$ cat src/rtl/seq_detect_param.sv
// -----------------------------------------------------------------------------
// seq_detect_param
//
// Parametrised serial pattern detector. A 1-bit stream (din, qualified by
// din_vld) is shifted into a history window and compared against a pattern
// loaded at run time. A registered one-cycle strobe (dout) marks every match
// and a saturating counter (match_cnt) tallies matches since the last load.
//
// Parameters:
//   PAT_W  pattern length in bits (2..16)
//   CNT_W  width of the saturating match counter
//
// Ports:
//   clk          system clock, rising edge
//   clr_n        asynchronous active-low reset
//   en           detector enable; 0 returns the detector to IDLE
//   cfg_load     latch cfg_pat/cfg_overlap (and cfg_mask) and clear
//                match_cnt; only honoured while en=0
//   cfg_pat      pattern; bit PAT_W-1 is the first bit on the stream
//   cfg_overlap  1 = overlapping matches, 0 = restart after each match
//   cfg_mask     (SEQ_MASK_EN only) per-position don't-care mask
//   din_vld      din is sampled on this edge
//   din          serial data bit
//   dout         registered match strobe
//   match_cnt    saturating number of matches since the last cfg_load
//   state        00 IDLE, 01 FILL, 10 RUN
//
// Build option:
//   SEQ_MASK_EN  when defined, adds cfg_mask; masked positions are ignored in
//                the compare. When undefined the compare is exact.
// -----------------------------------------------------------------------------
module seq_detect_param #(
    parameter int PAT_W = 5,
    parameter int CNT_W = 8
) (
    input  logic             clk,
    input  logic             clr_n,
    input  logic             en,
    input  logic             cfg_load,
    input  logic [PAT_W-1:0] cfg_pat,
    input  logic             cfg_overlap,
`ifdef SEQ_MASK_EN
    input  logic [PAT_W-1:0] cfg_mask,
`endif
    input  logic             din_vld,
    input  logic             din,
    output logic             dout,
    output logic [CNT_W-1:0] match_cnt,
    output logic [1:0]       state
);

    localparam int FILL_W = (PAT_W > 1) ? $clog2(PAT_W) : 1;
    // fill never needs to hold PAT_W itself: the bit that would take it
    // there moves the FSM to RUN instead.
    localparam logic [FILL_W-1:0] FILL_LAST = FILL_W'(PAT_W - 1);

    typedef enum logic [1:0] {
        ST_IDLE = 2'b00,
        ST_FILL = 2'b01,
        ST_RUN  = 2'b10
    } state_t;

    state_t             state_q,   state_d;
    logic [PAT_W-1:0]   pat_q,     pat_d;
    logic               overlap_q, overlap_d;
    logic [PAT_W-1:0]   hist_q,    hist_d;
    logic [FILL_W-1:0]  fill_q,    fill_d;
    logic               dout_q,    dout_d;
    logic [CNT_W-1:0]   cnt_q,     cnt_d;
    logic [PAT_W-1:0]   mask_q;
`ifdef SEQ_MASK_EN
    logic [PAT_W-1:0]   mask_d;
`else
    assign mask_q = '0;
`endif

    logic [PAT_W-1:0]   hist_next;
    logic               cfg_take;
    logic               cmp_window;
    logic               match;
    // The oldest history bit is shifted out before it is ever compared.
    logic               hist_msb_unused;

    assign hist_msb_unused = hist_q[PAT_W-1];
    assign hist_next  = {hist_q[PAT_W-2:0], din};
    assign cfg_take   = cfg_load & ~en;
    // The compare is live in RUN, and in FILL only for the bit that completes
    // the first full window.
    assign cmp_window = (state_q == ST_RUN) ||
                        ((state_q == ST_FILL) && (fill_q == FILL_LAST));
    // en=0 wins over a same-cycle data bit.
    assign match      = en && din_vld && cmp_window &&
                        (((hist_next ^ pat_q) & ~mask_q) == '0);

    // ---------------------------------------------------------------- state
    always_ff @(posedge clk or negedge clr_n) begin
        if (!clr_n) begin
            state_q   <= ST_IDLE;
            pat_q     <= '0;
            overlap_q <= 1'b0;
            hist_q    <= '0;
            fill_q    <= '0;
            dout_q    <= 1'b0;
            cnt_q     <= '0;
`ifdef SEQ_MASK_EN
            mask_q    <= '0;
`endif
        end else begin
            state_q   <= state_d;
            pat_q     <= pat_d;
            overlap_q <= overlap_d;
            hist_q    <= hist_d;
            fill_q    <= fill_d;
            dout_q    <= dout_d;
            cnt_q     <= cnt_d;
`ifdef SEQ_MASK_EN
            mask_q    <= mask_d;
`endif
        end
    end

    // ----------------------------------------------------------- next state
    always_comb begin
        state_d   = state_q;
        pat_d     = pat_q;
        overlap_d = overlap_q;
        hist_d    = hist_q;
        fill_d    = fill_q;
        dout_d    = 1'b0;
        cnt_d     = cnt_q;
`ifdef SEQ_MASK_EN
        mask_d    = mask_q;
`endif

        if (cfg_take) begin
            pat_d     = cfg_pat;
            overlap_d = cfg_overlap;
            cnt_d     = '0;
`ifdef SEQ_MASK_EN
            mask_d    = cfg_mask;
`endif
        end else if (match && (cnt_q != '1)) begin
            cnt_d = cnt_q + CNT_W'(1);
        end

        case (state_q)
            ST_IDLE: begin
                if (en) begin
                    state_d = ST_FILL;
                    hist_d  = '0;
                    fill_d  = '0;
                end
            end
            ST_FILL, ST_RUN: begin
                if (!en) begin
                    state_d = ST_IDLE;
                    hist_d  = '0;
                    fill_d  = '0;
                end else if (din_vld) begin
                    hist_d = hist_next;
                    if (match) begin
                        dout_d = 1'b1;
                        if (!overlap_q) begin
                            // Non-overlapping: matched bits are not reused.
                            state_d = ST_FILL;
                            fill_d  = '0;
                        end else begin
                            state_d = ST_RUN;
                        end
                    end else if (state_q == ST_FILL) begin
                        if (fill_q == FILL_LAST) begin
                            state_d = ST_RUN;
                        end else begin
                            fill_d = fill_q + FILL_W'(1);
                        end
                    end
                end
            end
            default: begin
                state_d = ST_IDLE;
                hist_d  = '0;
                fill_d  = '0;
            end
        endcase
    end

    // --------------------------------------------------------------- outputs
    always_comb begin
        dout      = dout_q;
        match_cnt = cnt_q;
        state     = state_q;
    end

endmodule
$ cat config.mk
export PLATFORM = asap7
export DESIGN_NAME = seq_detect_param
export DESIGN_NICKNAME = d
export VERILOG_FILES = /design/src/rtl/seq_detect_param.sv
export SDC_FILE = /design/constraint.sdc
export NUM_CORES = 1
export LEC_CHECK = 0
export ABC_AREA = 1
export ABC_CLOCK_PERIOD_IN_PS = 380
export BUFFER_PORTS_ARGS = -buffer_cell BUFx3_ASAP7_75t_R
export CORE_MARGIN = 1
export CORE_UTILIZATION = 63
export CORNER = BC
export CTS_CLUSTER_DIAMETER = 10
export DETAILED_ROUTE_END_ITERATION = 7
export GPL_TIMING_DRIVEN = 0
export PLACE_DENSITY = 0.91
export SYNTH_ARGS = -nofsm -noshare
export SYNTH_HDL_FRONTEND = slang
export SYNTH_SLANG_ARGS = --single-unit
$ cat constraint.sdc
# times in ps, capacitances in fF
create_clock -name clk -period 380 [get_ports clk]
set_input_delay 57 -clock clk [delete_from_list [all_inputs] [get_ports clk]]
set_output_delay 57 -clock clk [all_outputs]
set_load 2 [all_outputs]
# Word-level counts from Yosys, hierarchy flattened
# Cells that the tools add are included.
# word_totals
reg_bits	24
latchBits	0
mem_bits_rw	0
rom_bits	0
input_bits	12
n_memories	0
# op_classes
add_sub_neg	2
n_mul	0
n_div	0
magnitude_cmp	0
eq_ne	10
n_shift	0
n_mux	26
bitwise_logic	3
reduce_logical	13
# ops
op	n
3-bit two-way mux	7
8-bit two-way mux	2
4-bit != test, second input constant	4
2-bit two-way mux	7
4-bit two-way mux	3
8-bit by 1-bit adder with 8-bit output, second input constant	1
8-bit != test, second input constant	1
4-bit case mux with 2 select lines	1
3-bit case mux with 2 select lines	1
1-bit logical AND	5
5-bit zero test	1
5-bit AND reduction	1
5-bit bitwise XOR	1
1-bit two-way mux	4
2-bit case mux with 2 select lines	1
4-bit AND reduction	1
3-bit by 1-bit adder with 3-bit output, second input constant	1
3-bit == test, second input constant	1
3-bit != test, second input constant	1
2-bit by 1-bit == test with 1-bit output, second input constant	1
2-bit == test, second input constant	1
2-bit zero test	1
2-bit != test, second input constant	1
2-bit AND reduction	1
other kinds (5)	5

# Longest topological paths before layout
# depth
depth_word	9
mapped_depth	9
depth_no_buf	9

# Worst setup path before layout
# OpenSTA, ideal clock, no wires.
# synth_path
kind	reg2reg
start	register cnt_q[0], in the netlist match_cnt[0]
end	register cnt_q[5], in the netlist match_cnt[5]
arrival_time_ps	173.4
required_ps	364.6
path_slack_ps	191.2
path_stages_with_launch	9
n_path_buf	1
period_less_slack_ps	188.8
path_cell_list	DFFASRHQNx1 NOR2x1 AND3x4 NAND2x2 NOR2x1 AND3x1 BUFx3 OAI21x1 OAI21x1
# synth_between
elab_chain_len	3
word_cells_on_any_way	6
classes_between	1 x add/sub; 1 x eq/ne; 2 x mux; 2 x reduce/logical
# synth_lines
item	line_no	rtl
start: declaration	69	logic [CNT_W-1:0] cnt_q, cnt_d;
start signal: assignment	115	cnt_q <= cnt_d;
8-bit by 1-bit adder with 8-bit output or 8-bit != test (tied branches)	143, 142	
8-bit two-way mux or 1-bit logical AND (tied branches)	142	end else if (match && (cnt_q != '1)) begin
8-bit two-way mux or 2-bit nonzero test (tied branches)	-	
# Several ways; a longest one is shown, not always the timed one. The select of a mux whose other input is x is not followed.
# A chain may end at the register's enable or synchronous reset.

# Final worst setup path
# Ends and elaborated chain as after synthesis.

==> metrics.cfg <==
[status]
status = completed

[die]
core_um2 = 36.57
std_cell_rows = 22
ioPinCount = 23
start_util_pct = 66.63
fp.dieH_um = 8.218
dieWidth_um = 8.218
die_area_um2 = 67.54

[clocking]
ctsHoldBuffers = 0
clk_path_buf_depth = 2
cts_tree = built
cts_resized = 0
clkTransAtPathRegs_ps = 29
clk_latency_ps = 36
cts_setup_buffers = 0
cts.sinks = 24
htree_levels = 1
cts_root_buf = BUFx2
numCtsBuffers = 3

[global_route]
grtUsagem4_pct = 2.211
use_m2_pct = 16.51
grt_usage_pct = 7.809
overflow = 0
grt_util_m3_pct = 17.25
grt-busiest-layer = M3
grt_pass1_vias = 1601
grt_max_degree = 25
grt_pass1_wl_um = 691

[power_and_ir_drop]
ir_drop_mv = 2.724
p_leak_nw = 14.66
p_per_area_mw_per_mm2 = 8996

[placement]
numPortBuffers = 22
dp_hpwl_um = 324.3
place_ws_ps = 168.6
gp_congestion = 0.5417

[layout]
antenna_cells = 0
area_growth_pct = 18.91
final_cell_mix = DFFASRHQNx1, TIEHIx1, BUFx3, INVx1, NOR2x1
num-nets-final = 234
final_layout_size_suffix_gt1_share_pct = 26.70

[setup_path]
crit_path_start_kind = flip-flop
critPathMaxFanout = 6
crit_arrival_ps = 227
cpMaxStageDelayCell = DFFASRHQNx1
end_kind = flip-flop
required_ps = 403
path_class = flip-flop to flip-flop
slowest_delay_ps = 58
path_buf_inv = 1
crit_chain = NOR2x1, AND3x4, NAND2x2, NOR2x1, AND3x1, BUFx3, OAI21x1, OAI21x1
cpLargestDelayFamily = simple AND/OR/NAND/NOR gates

[detailed_routing]
vias_per_cell = 6.113
drt_pass1_iterations = 2
vias = 1620
ant_nets = 0
drcViolationCount = 0
wl_per_cell_um = 1.494
drt_iter0_drc = 31
wirelength_um = 396

[sta]
setup_ws_ps = 175.4
hold_viol = 0
clock.fmax_mhz = 4888
rsz0062_at_grt = false
slew_violations = 0
layout_min_cycle_time_ps = 204.6
setup_viol = 0
tns_ps = 0
relSlewSlack_pct = 82.52
post-route-period-util_pct = 53.84
fin_skew_ps = 3.043
worstMarginPinSlew_ps = 55.94

[flow_run]
maxCapViolations = 0

[logic_synthesis]
ys_types = 30
syn_area_um2 = 24.36
ys_seq_area_share_pct = 37.34
synthCells = 172
synth_seq_cells = 24
yosysWarnings = 1
syn_area_per_cell_um2 = 0.1416

[min_path]
hold_class = input pin to async pin

==> cell usage after synthesis <==
library cell   n  share of area (%)
BUFx3          1               0.36
NAND2x1       12                4.3
NAND2x2        2                1.2
AOI22x1        1               0.60
AND2x2         2               0.72
NOR2x2         1               0.60
OAI21x1       18                8.6
OA21x2         2               0.84
BUFx6f         1               0.60
AO21x1         7                2.5
NOR2x1        21                7.5
XOR2x2         6                3.9
INVx3          1               0.30
BUFx2          3               0.90
OR3x1          3                1.1
NAND3x1        6                3.9
XNOR2x2        5                3.3
INVx1         21                3.8
AOI21x1        9                4.3
OR4x1          1               0.42
TIEHIx1        1               0.18
XOR2x1         3                2.2
INVx2          6                1.4
NOR3x1         3                2.0
AND3x1         4                1.4
AO22x1         4                2.2
AND3x4         2                1.7
OAI22x1        1               0.60
NAND3x2        1                1.2
DFFASRHQNx1   24                 37
==> worst paths after layout <==
check,startpoint,endpoint,slack [ps],depth (start not counted)
min in group clk,cfg_pat[4],pat_q[4]$_DFFE_PN0P_,30,2
max in group asynchronous,clr_n,match_cnt[3]$_DFFE_PN0P_,344,1
worst min-delay path,clr_n,state[0]$_DFFE_PN0P_,21,1
worst max register to register,match_cnt[0]$_DFFE_PN0P_,match_cnt[5]$_DFFE_PN0P_,175,8
worst max-delay path,match_cnt[0]$_DFFE_PN0P_,match_cnt[5]$_DFFE_PN0P_,175,8
worst min register to register,fill_q[2]$_DFFE_PN0P_,fill_q[2]$_DFFE_PN0P_,42,1
==> layer usage <==
| layer | wire (um) | up-vias |
|---|---|---|
| M5 | 12 | 0 |
| M1 | - | 618 |
| M6 | 0 | 0 |
| M2 | 140 | 907 |
| M7 | 0 | - |
| M4 | 36 | 12 |
| M3 | 207 | 83 |
==> per-stage QoR <==
stage | instances | area (um^2) | hold slack, ps | util [%] | total power, W
after global placement | 261 | 28.58 | 40.06 | 78.15 | 0.0002084
after global routing | 265 | 28.97 | 19.93 | 79.23 | 0.0002698
final | 265 | 28.97 | 20.82 | 79.23 | 0.0002606
after detailed placement | 261 | 28.58 | 41.16 | 78.15 | 0.0002115
after floorplan | 195 | 25.37 | 38.73 | - | 0.0001917
after CTS | 265 | 28.97 | 21.09 | 79.23 | 0.0002611
==> cell type report <==
cell class	count	area (um^2)
multi-input cells	114	13.43
plain buffers	5	0.4520
well taps	44	1.283
fillers	171	7.596
inverters	28	1.341
clock buffers	4	0.3937
tie cells	24	1.050
flip-flops and latches	24	9.098
repair buffers	22	1.925
==> sequential cells by signal, summed over array words and instances, names as in the netlist <==
name       cells
pat_q          5
match_cnt      8
dout           1
fill_q         3
hist_q         4
state          2
overlap_q      1
==> cells by family after synthesis <==
group | after synthesis | synth area share [%]
AO/OA/AOI/OAI | 42 | 19.63
XOR/XNOR | 14 | 9.396
buffers and inverters | 33 | 7.361
flip-flops | 24 | 37.34
other | 1 | 0.1795
AND/OR/NAND/NOR | 58 | 26.09
==> power by group <==
part | switching, W | internal, W
logic | 0.0000722 | 0.0000463
clock network | 0.0000282 | 0.0000227
registers | 0.0000150 | 0.0000762
Power figures use the tool's default switching activity.
